--- config.mk ---
export PLATFORM = ihp-sg13g2
export DESIGN_NAME = snn_layer
export DESIGN_NICKNAME = d
export VERILOG_FILES = /design/src/rtl/snn_layer.sv
export SDC_FILE = /design/constraint.sdc
export NUM_CORES = 1
export LEC_CHECK = 0
export BUFFER_PORTS_ARGS = -buffer_cell sg13g2_buf_2
export CAP_MARGIN = 10
export CORE_UTILIZATION = 40
export DETAILED_ROUTE_END_ITERATION = 6
export GPL_ROUTABILITY_DRIVEN = 1
export HOLD_SLACK_MARGIN = 0.02
export PLACE_DENSITY = 0.58
export SYNTH_ARGS = -nofsm -noshare
export SYNTH_HDL_FRONTEND = slang
export SYNTH_SLANG_ARGS = --single-unit
--- constraint.sdc ---
create_clock -name clk -period 2.88 [get_ports clk]
set_input_delay 0.576 -clock clk [delete_from_list [all_inputs] [get_ports clk]]
set_output_delay 0.576 -clock clk [all_outputs]
set_load 0.05 [all_outputs]
--- src/rtl/snn_layer.sv ---
// Time-multiplexed fully-connected integrate-and-fire layer with run-time weights.
// Optional leak on non-firing membranes when SPIKER_LEAK_EN is defined.
module snn_layer #(
    parameter int unsigned N_IN       = 4,
    parameter int unsigned N_OUT      = 2,
    parameter int unsigned W_W        = 8,
    parameter int unsigned V_W        = 12,
    parameter int unsigned THRESH     = 64,
    parameter int unsigned N_CYCLES   = 10,
    parameter int unsigned CNT_W      = 5,
    parameter int unsigned LEAK_SHIFT = 4
) (
    input  logic                               clk,
    input  logic                               rst_n,
    input  logic                               start,
    output logic                               ready,
    output logic                               sample,
    input  logic                               sample_ready,
    input  logic [N_IN-1:0]                    in_spikes,
    output logic [N_OUT-1:0]                   out_spikes,
    output logic                               out_valid,
    output logic                               done,
    input  logic                               w_we,
    input  logic [$clog2(N_IN*N_OUT)-1:0]      w_addr,
    input  logic signed [W_W-1:0]              w_data
);

    localparam int unsigned NW = N_IN * N_OUT;
    localparam int unsigned AW = $clog2(N_IN * N_OUT);
    localparam int unsigned IW = (N_IN > 1) ? $clog2(N_IN) : 1;

    localparam logic signed [V_W-1:0] V_MAX = {1'b0, {(V_W-1){1'b1}}};
    localparam logic signed [V_W-1:0] V_MIN = {1'b1, {(V_W-1){1'b0}}};
    localparam logic signed [V_W-1:0] THR   = V_W'(THRESH);
    localparam logic [CNT_W-1:0]      LAST_STEP = CNT_W'(N_CYCLES - 1);
    localparam logic [IW-1:0]         LAST_IDX  = IW'(N_IN - 1);

    if (V_W <= W_W || THRESH == 0 || THRESH >= (1 << (V_W - 1)) ||
        (1 << CNT_W) <= N_CYCLES || LEAK_SHIFT >= V_W) begin : g_param_check
        $error("snn_layer: illegal parameter combination");
    end

    typedef enum logic [2:0] {S_INIT, S_IDLE, S_REQ, S_WAIT, S_ACC, S_FIRE} state_e;

    state_e                   state_q, state_d;
    logic                     ready_q, ready_d;
    logic                     sample_q, sample_d;
    logic [N_OUT-1:0]         out_spikes_q, out_spikes_d;
    logic                     out_valid_q, out_valid_d;
    logic                     done_q, done_d;
    logic [CNT_W-1:0]         step_q, step_d;
    logic [IW-1:0]            idx_q, idx_d;
    logic [N_IN-1:0]          in_q, in_d;
    logic signed [V_W-1:0]    v_q [N_OUT];
    logic signed [V_W-1:0]    v_d [N_OUT];
    logic signed [W_W-1:0]    w_q [NW];
    logic signed [W_W-1:0]    w_d [NW];
    logic signed [V_W-1:0]    acc_c [N_OUT];
    logic                     addr_ok_c;

    // Out-of-range addresses can only exist when NW is not a power of two.
    if (NW == (1 << AW)) begin : g_addr_full
        assign addr_ok_c = 1'b1;
    end else begin : g_addr_part
        assign addr_ok_c = (w_addr < AW'(NW));
    end

    function automatic logic signed [V_W-1:0] sat_add(input logic signed [V_W-1:0] a,
                                                      input logic signed [W_W-1:0] b);
        logic signed [V_W:0] s;
        s = (V_W+1)'(a) + (V_W+1)'(b);
        if (s[V_W] != s[V_W-1]) return s[V_W] ? V_MIN : V_MAX;
        return s[V_W-1:0];
    endfunction

    // Membrane values after adding the current input's weights (if that input spiked).
    always_comb begin : acc_comb
        for (int j = 0; j < N_OUT; j++) begin
            acc_c[j] = v_q[j];
            if (in_q[idx_q]) acc_c[j] = sat_add(v_q[j], w_q[AW'(int'(idx_q) * N_OUT + j)]);
        end
    end

    always_comb begin : next_comb
        state_d      = state_q;
        out_spikes_d = out_spikes_q;
        out_valid_d  = 1'b0;
        done_d       = 1'b0;
        step_d       = step_q;
        idx_d        = idx_q;
        in_d         = in_q;
        v_d          = v_q;
        w_d          = w_q;

        if (state_q == S_IDLE && w_we && addr_ok_c) w_d[w_addr] = w_data;

        case (state_q)
            S_INIT: state_d = S_IDLE;
            S_IDLE: begin
                if (start) begin
                    for (int j = 0; j < N_OUT; j++) v_d[j] = '0;
                    out_spikes_d = '0;
                    step_d       = '0;
                    state_d      = S_REQ;
                end
            end
            S_REQ:  state_d = S_WAIT;
            S_WAIT: begin
                if (sample_ready) begin
                    in_d    = in_spikes;
                    idx_d   = '0;
                    state_d = S_ACC;
                end
            end
            S_ACC: begin
                if (idx_q == LAST_IDX) begin
                    // Threshold decision folded into the last accumulate so spikes show during FIRE.
                    for (int j = 0; j < N_OUT; j++) begin
                        if (acc_c[j] >= THR) begin
                            out_spikes_d[j] = 1'b1;
                            v_d[j]          = '0;
                        end else begin
                            out_spikes_d[j] = 1'b0;
`ifdef SPIKER_LEAK_EN
                            v_d[j]          = acc_c[j] - (acc_c[j] >>> LEAK_SHIFT);
`else
                            v_d[j]          = acc_c[j];
`endif
                        end
                    end
                    out_valid_d = 1'b1;
                    done_d      = (step_q == LAST_STEP);
                    state_d     = S_FIRE;
                end else begin
                    v_d   = acc_c;
                    idx_d = idx_q + IW'(1);
                end
            end
            S_FIRE: begin
                if (step_q == LAST_STEP) begin
                    state_d = S_IDLE;
                end else begin
                    step_d  = step_q + CNT_W'(1);
                    state_d = S_REQ;
                end
            end
            default: state_d = S_INIT;
        endcase

        ready_d  = (state_d == S_IDLE);
        sample_d = (state_d == S_REQ);
    end

    always_ff @(posedge clk or negedge rst_n) begin : state_ff
        if (!rst_n) begin
            state_q      <= S_INIT;
            ready_q      <= 1'b0;
            sample_q     <= 1'b0;
            out_spikes_q <= '0;
            out_valid_q  <= 1'b0;
            done_q       <= 1'b0;
            step_q       <= '0;
            idx_q        <= '0;
            in_q         <= '0;
            for (int j = 0; j < N_OUT; j++) v_q[j] <= '0;
            for (int k = 0; k < NW; k++) w_q[k] <= '0;
        end else begin
            state_q      <= state_d;
            ready_q      <= ready_d;
            sample_q     <= sample_d;
            out_spikes_q <= out_spikes_d;
            out_valid_q  <= out_valid_d;
            done_q       <= done_d;
            step_q       <= step_d;
            idx_q        <= idx_d;
            in_q         <= in_d;
            v_q          <= v_d;
            w_q          <= w_d;
        end
    end

    assign ready      = ready_q;
    assign sample     = sample_q;
    assign out_spikes = out_spikes_q;
    assign out_valid  = out_valid_q;
    assign done       = done_q;

endmodule

==> reports/qor.yml, run 1 <==
drv_fanout: 1
path_class: "reg -> reg"
max_slew.worst_pin.slew_ps: 599
cp.required_ps: 3060
maxSlewViolCount: 0
r2r_start: "idx_q[1]$_DFFE_PN0P_"
drt-vias-per-instance: 6.96
well_tap_count: 0
status: "finished with violations"
clock-sinks: 108
synthTopCellsByArea: "dfrbpq_1 45%, mux2_1 12%, mux4_1 5.2%"
synth_area_um2: 11700
metal2Wirelength_mm: 10.9
ys_warn_count: 1
rrSetupSlack_ps: 160
nets: 745
die_h_um: 206
final_cell_count_no_fill: 727
irDropWorstVdd_mv: 8.43
cts_buffers: 17
grt_pass1_wl_mm: 34.7
yosysTopAreaCell: "dfrbpq_1"
power_density_nw_per_um2: 549
die_width_um: 206
antenna_cells: 0
critPathArrivalTime_ps: 2900
synthCells: 668
initial_utilization: 0.411
grt-ovfl-total: 0
ctsHoldBuffers: 0
place_inst: 694
hold_viol_final: 0
place_area_um2: 11800
drt_drc_violations_left: 0
startpoint: "idx_q[1]$_DFFE_PN0P_"
gp_congestion: 0.491
num_io_pins: 26
final_layout_size_suffix_gt1_frac: 0.0839
finalCritPeriodShare: 0.944
cts.clk_slew.worst_paths_ps: 30
total_power_mw: 6.99
synth_nets: 688
first_pass_iters: 4
grt_pass1_vias: 5300
post_drt_wl_per_cell_um: 29.5
wl_metal4_um: 620
max_freq_mhz: 368
drt_iter0_drc: 268
rows: 44
wl_mm: 21.4
p_leak_nw: 1050
dr_total_vias: 5057
wl_metal3_mm: 9.86
fin_skew_ps: 9.72
root_buffer: "buf_8"
port_buffers: 25
yosys.cell_types.count: 34
min_from: "out_spikes[1]$_DFFE_PN0P_"
period_needed_ps: 2720
clk_latency_ps: 300
holdCritPathClass: "reg -> reg"
cts_tree: "built"
synth_top_area_frac: 0.454
relSlewSlack: 0.761
dieArea_um2: 42300
endpoint_kind: "register"
track_usage: 0.0703
antenna_found_initial: 0
violations: "max-fanout violations"
synth.avg_cell_area_um2: 17.4
ys_seq_area_frac: 0.454
core_area_um2: 28300
syn_to_final_growth_pct: 9.12
synth_seq_cells: 108
drv_cap: 0
grt_max_degree: 17
final_area_um2: 12700
cp-start-kind: "register"
htree_levels: 4
ant_nets: 0
cp_max_fo: 8
hpwl_mm: 16.3
setup_viol: 0
cts_max_path_buffers: 2
num-fill-cells: 1643
==> sequential cells by signal, indices dropped and copies added (netlist names) <==
signal / flops
idx_q: 2
sample: 1
step_q: 5
w_q: 64
out_valid: 1
done: 1
in_q: 4
v_q: 24
out_spikes: 2
state_q: 3
ready: 1
==> layer usage <==
metal,GRT usage,vias up,part of all wire
Metal5,0,-,0
Metal4,0.00136,0,0.029
Metal3,0.117,112,0.46
Metal2,0.169,2368,0.51
Metal1,-,2577,-
==> per-stage QoR <==
stage | setup slack [ps] | TNS [ps] | hold WS [ps] | util
final | 161 | 0 | 300 | 0.449
after global routing | -10.2 | -13.8 | 326 | 0.449
after CTS | 33.1 | 0 | 303 | 0.445
after detailed placement | -12.0 | -12.0 | 294 | 0.417
after global placement | 79.5 | 0 | 299 | 0.417
after floorplan | 438 | 0 | 282 | -
==> cells by family (layout without fill, tap and decap cells) <==
family / count (synthesis) / in the layout / share of synthesized area
simple gates: 233 / 233 / 0.180
compound gates: 130 / 130 / 0.114
flops: 108 / 108 / 0.454
mux: 93 / 93 / 0.172
buf+inv: 86 / 145 / 0.0568
xor+xnor: 18 / 18 / 0.0224
==> Yosys cell counts <==
master,instances
xnor2_1,11
or4_1,7
dfrbpq_1,108
nand4_1,12
and4_1,2
a21oi_1,20
and3_1,4
nand2b_1,12
buf_1,53
buf_16,1
a221oi_1,10
mux2_1,77
buf_8,1
a21oi_2,2
nand2_1,55
nor3_1,16
mux4_1,16
nor4_1,9
nor2b_1,13
buf_4,4
or2_1,14
a21o_1,14
buf_2,1
nand3_1,20
nand2_2,1
nor2_1,38
a22oi_1,19
inv_1,26
nor4_2,2
and2_1,20
or3_1,2
xor2_1,7
o21ai_1,65
nand3b_1,6
==> power by group <==
part	switching [mW]	internal [mW]	total, mW
sequential	0.315	2.88	3.20
clock	0.426	0.836	1.26
combinational	1.34	1.18	2.53
==> final cells by class <==
class	instances	area [um2]	area share
multi-input cells	474	5700	0.449
flip-flops and latches	108	5290	0.416
repair buffers	98	807	0.0635
clock buffers	17	749	0.0589
inverters	26	142	0.0111
clock inverters	4	21.8	0.00171
==> cell usage in the layout (no fill, tap or decap), types with 13 or more instances in the layout <==
master | Yosys | layout
nor3_1 | 16 | 16
mux2_1 | 77 | 77
inv_1 | 26 | 30
a21o_1 | 14 | 14
a21oi_1 | 20 | 20
nor2b_1 | 13 | 13
dfrbpq_1 | 108 | 107
buf_16 | 1 | 16
o21ai_1 | 65 | 65
and2_1 | 20 | 20
buf_1 | 53 | 61
nand2_1 | 55 | 55
nor2_1 | 38 | 37
or2_1 | 14 | 14
buf_2 | 1 | 35
nand3_1 | 20 | 20
a22oi_1 | 19 | 19
mux4_1 | 16 | 16
==> final timing paths <==
check | to | depth (start not counted)
worst max-delay path | v_q[16]$_DFFE_PN0P_ | 14
max in group asynchronous | step_q[4]$_DFFE_PN0P_ | 4
worst max register to register | v_q[16]$_DFFE_PN0P_ | 14
worst min-delay path | out_spikes[1]$_DFFE_PN0P_ | 2
min in group asynchronous | w_q[48]$_DFFE_PN0P_ | 1
worst min register to register | out_spikes[1]$_DFFE_PN0P_ | 2
==> critical path, stage by stage (launching register included) <==
cell and delay (ps):
dfrbpq_1 220, buf_8 110, buf_1 200, mux4_1 260, a21o_1 160, a221oi_1 270
o21ai_1 130, a221oi_1 220, xor2_1 200, or4_1 120, nand4_1 180, nor4_2 220
buf_2 140, nand4_1 120, nand4_1 70
==> timing repair <==
action	CTS	global route
setup buffers	0	12
resized for setup	1	6
endpoints found under the hold margin	0	0
pin swaps	0	5
endpoints found under the setup margin	2	21
No activity file was read; power rests on OpenSTA's default activity.
==> inputs of run 2 (changes only) <==
--- a/config.mk
+++ b/config.mk
@@ -7,11 +7,11 @@
 export LEC_CHECK = 0
 export BUFFER_PORTS_ARGS = -buffer_cell sg13g2_buf_2
 export CAP_MARGIN = 10
-export CORE_UTILIZATION = 40
+export CORE_UTILIZATION = 62
 export DETAILED_ROUTE_END_ITERATION = 6
-export GPL_ROUTABILITY_DRIVEN = 1
+export GPL_ROUTABILITY_DRIVEN = 0
 export HOLD_SLACK_MARGIN = 0.02
-export PLACE_DENSITY = 0.58
+export PLACE_DENSITY = 0.83
 export SYNTH_ARGS = -nofsm -noshare
 export SYNTH_HDL_FRONTEND = slang
 export SYNTH_SLANG_ARGS = --single-unit
==> run 2 against run 1 <==
Effect of this change:
- combinational power is essentially flat
- via count increased by 4.1%
- highest routed layer is now Metal5
- largest power group unchanged
- routed wire length down 2.8%
- sequential power hardly changed
- critical path type unchanged
- the flow still finishes with violations (max-fanout violations)
- sequential share of layout area rose by 1.4 points
- critical path depth increased by 1
- worst hold slack gained 2.6 ps
- largest cell class unchanged
==> reports/qor.yml, run 2 (synthesized netlist as in run 1, its figures left out) <==
worstRegToRegCells: 15
path_buf_inv: 5
dieArea_um2: 29600
final_layout_size_suffix_gt1_frac: 0.0845
drt-vias-per-instance: 7.29
slowest_delay_ps: 340
max_freq_mhz: 366
rrSetupSlack_ps: 150
holdCritPathClass: "reg -> reg"
hold_slack_ps: 302
root_buffer: "buf_4"
htree_levels: 4
cp.required_ps: 3100
core_area_um2: 18100
hpwl_mm: 16.0
critical_path.top_delay_family: "simple AND/OR/NAND/NOR gates"
maxSlewViolCount: 0
worst_slack_ps: 148
port_buffers: 25
relSlewSlack: 0.777
p_leak_nw: 433
max_slew.worst_pin.slew_ps: 558
path_class: "reg -> reg"
post_drt_wl_per_cell_um: 28.9
cts.clk_slew.worst_paths_ps: 40
largest_reg_flops: 64
cp.depth: 15
clock-sinks: 108
violations: "max-fanout violations"
grt_pass1_vias: 5137
cts_buffers: 17
nets: 740
irDropWorstVdd_mv: 14.6
first_pass_iters: 5
min_from: "out_spikes[0]$_DFFE_PN0P_"
cp_max_fo: 8
well_tap_count: 0
grt_max_degree: 17
rows: 35
clk_latency_ps: 340
cts_max_path_buffers: 2
tns_ps: 0
ant_nets: 0
startpoint: "idx_q[0]$_DFFE_PN0P_"
hold_viol_final: 0
layout_commonest_cell: "dfrbpq_1"
place_area_um2: 11800
grt-ovfl-total: 0
setup_viol: 0
r2r_start: "idx_q[0]$_DFFE_PN0P_"
largest_registers: "w_q (64), v_q (24), step_q (5)"
layout_common_cells: "107 x dfrbpq_1, 77 x mux2_1, 65 x o21ai_1, 57 x buf_1, 55 x nand2_1"
drt_drc_violations_left: 0
wl_mm: 20.8
finalCritPeriodShare: 0.949
die_h_um: 172
dr_total_vias: 5266
antenna_found_initial: 0
num_io_pins: 26
final_area_um2: 12300
endpoint_kind: "register"
top_register: "w_q"
track_usage: 0.0982
die_width_um: 172
grt_pass1_wl_mm: 33.7
cts_tree: "built"
crit_chain: "buf_4, buf_2, mux4_1, and2_1, a221oi_1, and2_1, nand3b_1, buf_4, buf_1, o21ai_1, nor4_1, nor4_2, buf_1, nand4_1, nand4_1"
drv_cap: 0
drt_iter0_drc: 377
whs_path_depth: 2
fin_skew_ps: 6.89
crit_slowest_cell: "mux4_1"
timing.critical_path.to: "v_q[16]$_DFFE_PN0P_"
critPathArrivalTime_ps: 2950
period_needed_ps: 2730
worstReg2RegEnd: "v_q[16]$_DFFE_PN0P_"
power_density_nw_per_um2: 530
status: "finished with violations"
cp-start-kind: "register"
initial_utilization: 0.644
drv_fanout: 1
syn_to_final_growth_pct: 5.67
antenna_cells: 0
pre_cts_ws_ps: 2.82
==> run 2: changes by cell type in the layout (fill, tap and decap cells not counted), sizes merged <==
| cell | change |
|---|---|
| buf | -5 |
==> run 2: where the power goes <==
group          total (mW)  internal (mW)  switching [mW]
clock               0.793          0.424           0.369
combinational        2.52           1.17            1.35
sequential           3.21           2.88           0.328
==> run 2: how the worst min path moves through the flow <==
stage	to
after floorplan	step_q[0]$_DFFE_PN0P_
after CTS	out_spikes[0]$_DFFE_PN0P_
after global placement	out_spikes[0]$_DFFE_PN0P_
final	out_spikes[0]$_DFFE_PN0P_
after detailed placement	out_spikes[0]$_DFFE_PN0P_
after global routing	w_q[47]$_DFFE_PN0P_
==> run 2: layout make-up <==
| type | instances | area [um2] |
|---|---|---|
| clock buffers | 17 | 392 |
| clock inverters | 4 | 21.8 |
| fillers | 844 | 5780 |
| inverters | 26 | 142 |
| multi-input cells | 474 | 5710 |
| flip-flops and latches | 108 | 5290 |
| repair buffers | 93 | 757 |
==> run 2: worst register-to-register path, delay by kind of cell, from the launching register on <==
family,cells,stage delay [ps]
AND/OR/NAND/NOR,7,1000
buffers and inverters,5,670
AO/OA/AOI/OAI,2,350
multiplexers,1,340
flip-flops,1,280
==> run 2: stage by stage <==
stage | power (mW) | instances | utilization
2_1_floorplan | 5.06 | 668 | -
4_1_cts | 6.43 | 713 | 0.675
3_5_place_dp | 5.63 | 692 | 0.652
6_report | 6.52 | 722 | 0.680
5_1_grt | 6.89 | 722 | 0.680
3_3_place_gp | 5.51 | 692 | 0.652
==> run 2: per-layer routing <==
metal | up-vias | wire length [um] | GRT usage
Metal5 | - | 2 | 0
Metal4 | 2 | 1260 | 0.00123
Metal3 | 250 | 9130 | 0.150
Metal2 | 2439 | 10400 | 0.252
Metal1 | 2575 | - | -
==> run 2: timing repair <==
item / CTS / global route
setup endpoints to repair: 4 / 12
pin swaps: 0 / 4
hold buffers: 0 / 0
gates resized for setup: 1 / 4
setup buffers: 0 / 9
==> inputs of run 3 (changes only) <==
--- a/config.mk
+++ b/config.mk
@@ -7,11 +7,11 @@
 export LEC_CHECK = 0
 export BUFFER_PORTS_ARGS = -buffer_cell sg13g2_buf_2
 export CAP_MARGIN = 10
-export CORE_UTILIZATION = 62
+export CORE_UTILIZATION = 35
 export DETAILED_ROUTE_END_ITERATION = 6
 export GPL_ROUTABILITY_DRIVEN = 0
 export HOLD_SLACK_MARGIN = 0.02
-export PLACE_DENSITY = 0.83
+export PLACE_DENSITY = 0.52
 export SYNTH_ARGS = -nofsm -noshare
 export SYNTH_HDL_FRONTEND = slang
 export SYNTH_SLANG_ARGS = --single-unit
==> run 3 against run 2 <==
Effect of this change:
- flip-flop and latch count stayed put
- routed wire length is 7.3% higher
- via count is 2.8% lower
- critical path depth is 2 higher
- the run still ends with max-fanout violations unresolved
- register-to-register slack better by 60 ps
==> reports/qor.yml, run 3 (synthesized netlist as in run 1, its figures left out) <==
startpoint: "idx_q[0]$_DFFE_PN0P_"
wl_mm: 22.4
cp-start-kind: "register"
r2r_start: "idx_q[0]$_DFFE_PN0P_"
drt-vias-per-instance: 6.95
antenna_cells: 0
nets: 754
worstRegToRegCells: 17
drv_cap: 0
slowest_delay_ps: 300
critical_path.top_delay_family: "simple AND/OR/NAND/NOR gates"
ant_nets: 0
cts_buffers: 17
grt_pass1_wl_mm: 35.5
drt_drc_violations_left: 0
path_class: "reg -> reg"
tns_ps: 0
top_register: "w_q"
min_to: "out_spikes[1]$_DFFE_PN0P_"
max_slew.worst_pin.slew_ps: 539
power_density_nw_per_um2: 551
fin_skew_ps: 6.14
finalCritPeriodShare: 0.928
grt_max_degree: 17
violations: "max-fanout violations"
holdCritPathClass: "reg -> reg"
largest_registers: "w_q (64), v_q (24), step_q (5)"
post_drt_wl_per_cell_um: 30.4
antenna_found_initial: 0
cp_common_cell: "nand4_1"
wl_metal4_um: 534
core_area_um2: 32300
critPathArrivalTime_ps: 2840
hold_viol_final: 0
clk_latency_ps: 300
final_cell_count_no_fill: 736
layout_common_cells: "107 x dfrbpq_1, 77 x mux2_1, 67 x buf_1, 65 x o21ai_1, 55 x nand2_1"
wl_metal3_mm: 10.4
largest_reg_flops: 64
well_tap_count: 0
worstReg2RegEnd: "v_q[13]$_DFFE_PN0P_"
die_width_um: 217
endpoint_kind: "register"
max_freq_mhz: 374
grt-ovfl-total: 0
p_clk_frac: 0.181
rrSetupSlack_ps: 210
maxSlewViolCount: 0
grt_pass1_vias: 5255
layout_commonest_cell: "dfrbpq_1"
metal2Wirelength_mm: 11.4
cp_max_fo: 8
status: "finished with violations"
period_needed_ps: 2670
track_usage: 0.0639
port_buffers: 25
syn_to_final_growth_pct: 9.90
min_from: "out_spikes[1]$_DFFE_PN0P_"
setup_viol: 0
cts_tree: "built"
path_buf_inv: 6
irDropWorstVdd_mv: 18.9
cts_max_path_buffers: 2
p_sw_mw: 2.12
whs_path_depth: 2
root_buffer: "buf_8"
crit_slowest_cell: "mux4_1"
num_io_pins: 26
p_sw_frac: 0.301
dr_total_vias: 5118
drv_fanout: 1
seqPwrFrac: 0.454
ctsHoldBuffers: 0
htree_levels: 4
p_leak_nw: 1290
die_h_um: 217
hpwl_mm: 16.8
drt_iter0_drc: 354
dieArea_um2: 47300
cts.clk_slew.worst_paths_ps: 30
total_power_mw: 7.05
initial_utilization: 0.361
p_int_mw: 4.93
pre_cts_ws_ps: -22.7
relSlewSlack: 0.785
p_comb_frac: 0.366
worst_slack_ps: 208
final_layout_size_suffix_gt1_frac: 0.0870
clock-sinks: 108
cp.required_ps: 3050
crit_chain: "buf_4, buf_8, mux4_1, xnor2_1, nor3_1, a221oi_1, buf_1, nand3_1, buf_1, nor2_1, or4_1, nand4_1, buf_2, nor4_2, buf_2, nand4_1, nand4_1"
first_pass_iters: 5
num-fill-cells: 1972
rsz0062_at_grt: "false"
rows: 47
place_inst: 696
run 3: power by group through the flow:
| stage | registers [mW] | logic [mW] | clock network [mW] |
|---|---|---|---|
| 3_5_place_dp | 3.22 | 2.47 | 0 |
| 5_1_grt | 3.25 | 2.86 | 1.35 |
| 3_3_place_gp | 3.21 | 2.42 | 0 |
| 4_1_cts | 3.20 | 2.52 | 1.30 |
| 2_1_floorplan | 3.07 | 2.00 | 0 |
| 6_report | 3.20 | 2.58 | 1.27 |
run 3: stage by stage:
stage	util	hold WS [ps]	area [um2]
global route	0.396	328	12800
detailed placement	0.367	292	11900
floorplan	-	282	11700
CTS	0.392	301	12700
finish	0.396	298	12800
global placement	0.367	289	11900
run 3: timing repair:
action	CTS	global route
gates resized for setup	0	3
setup buffers	6	13
pin swaps	2	4
setup endpoints to repair	6	18
run 3: cell type report:
cell class	instances	area [um2]	area share
Clock buffer	17	749	0.0585
Inverter	26	142	0.0110
Sequential cell	108	5290	0.413
Clock inverter	4	21.8	0.00170
Multi-Input combinational cell	474	5710	0.446
Timing Repair Buffer	107	891	0.0696
run 3: worst max-delay path by stage:
stage                     cells after the start  slack (ps)             endpoint
final                                        17         210  v_q[13]$_DFFE_PN0P_
after global routing                         19           1  v_q[16]$_DFFE_PN0P_
after CTS                                    15           7  v_q[13]$_DFFE_PN0P_
after detailed placement                     15         -20  v_q[13]$_DFFE_PN0P_
after global placement                       13          60  v_q[12]$_DFFE_PN0P_
after floorplan                              15         440   v_q[2]$_DFFE_PN0P_
run 3: worst min-delay path: stages (launching register included):
cell      delay, ps
dfrbpq_1        170
inv_1            40
o21ai_1          50
run 3: metal layers:
| layer | global-route usage | vias up | part of all wire |
|---|---|---|---|
| Metal1 | - | 2601 | - |
| Metal2 | 0.157 | 2416 | 0.51 |
| Metal3 | 0.104 | 98 | 0.47 |
| Metal4 | 0 | 3 | 0.024 |
| Metal5 | 0 | - | 0.00036 |
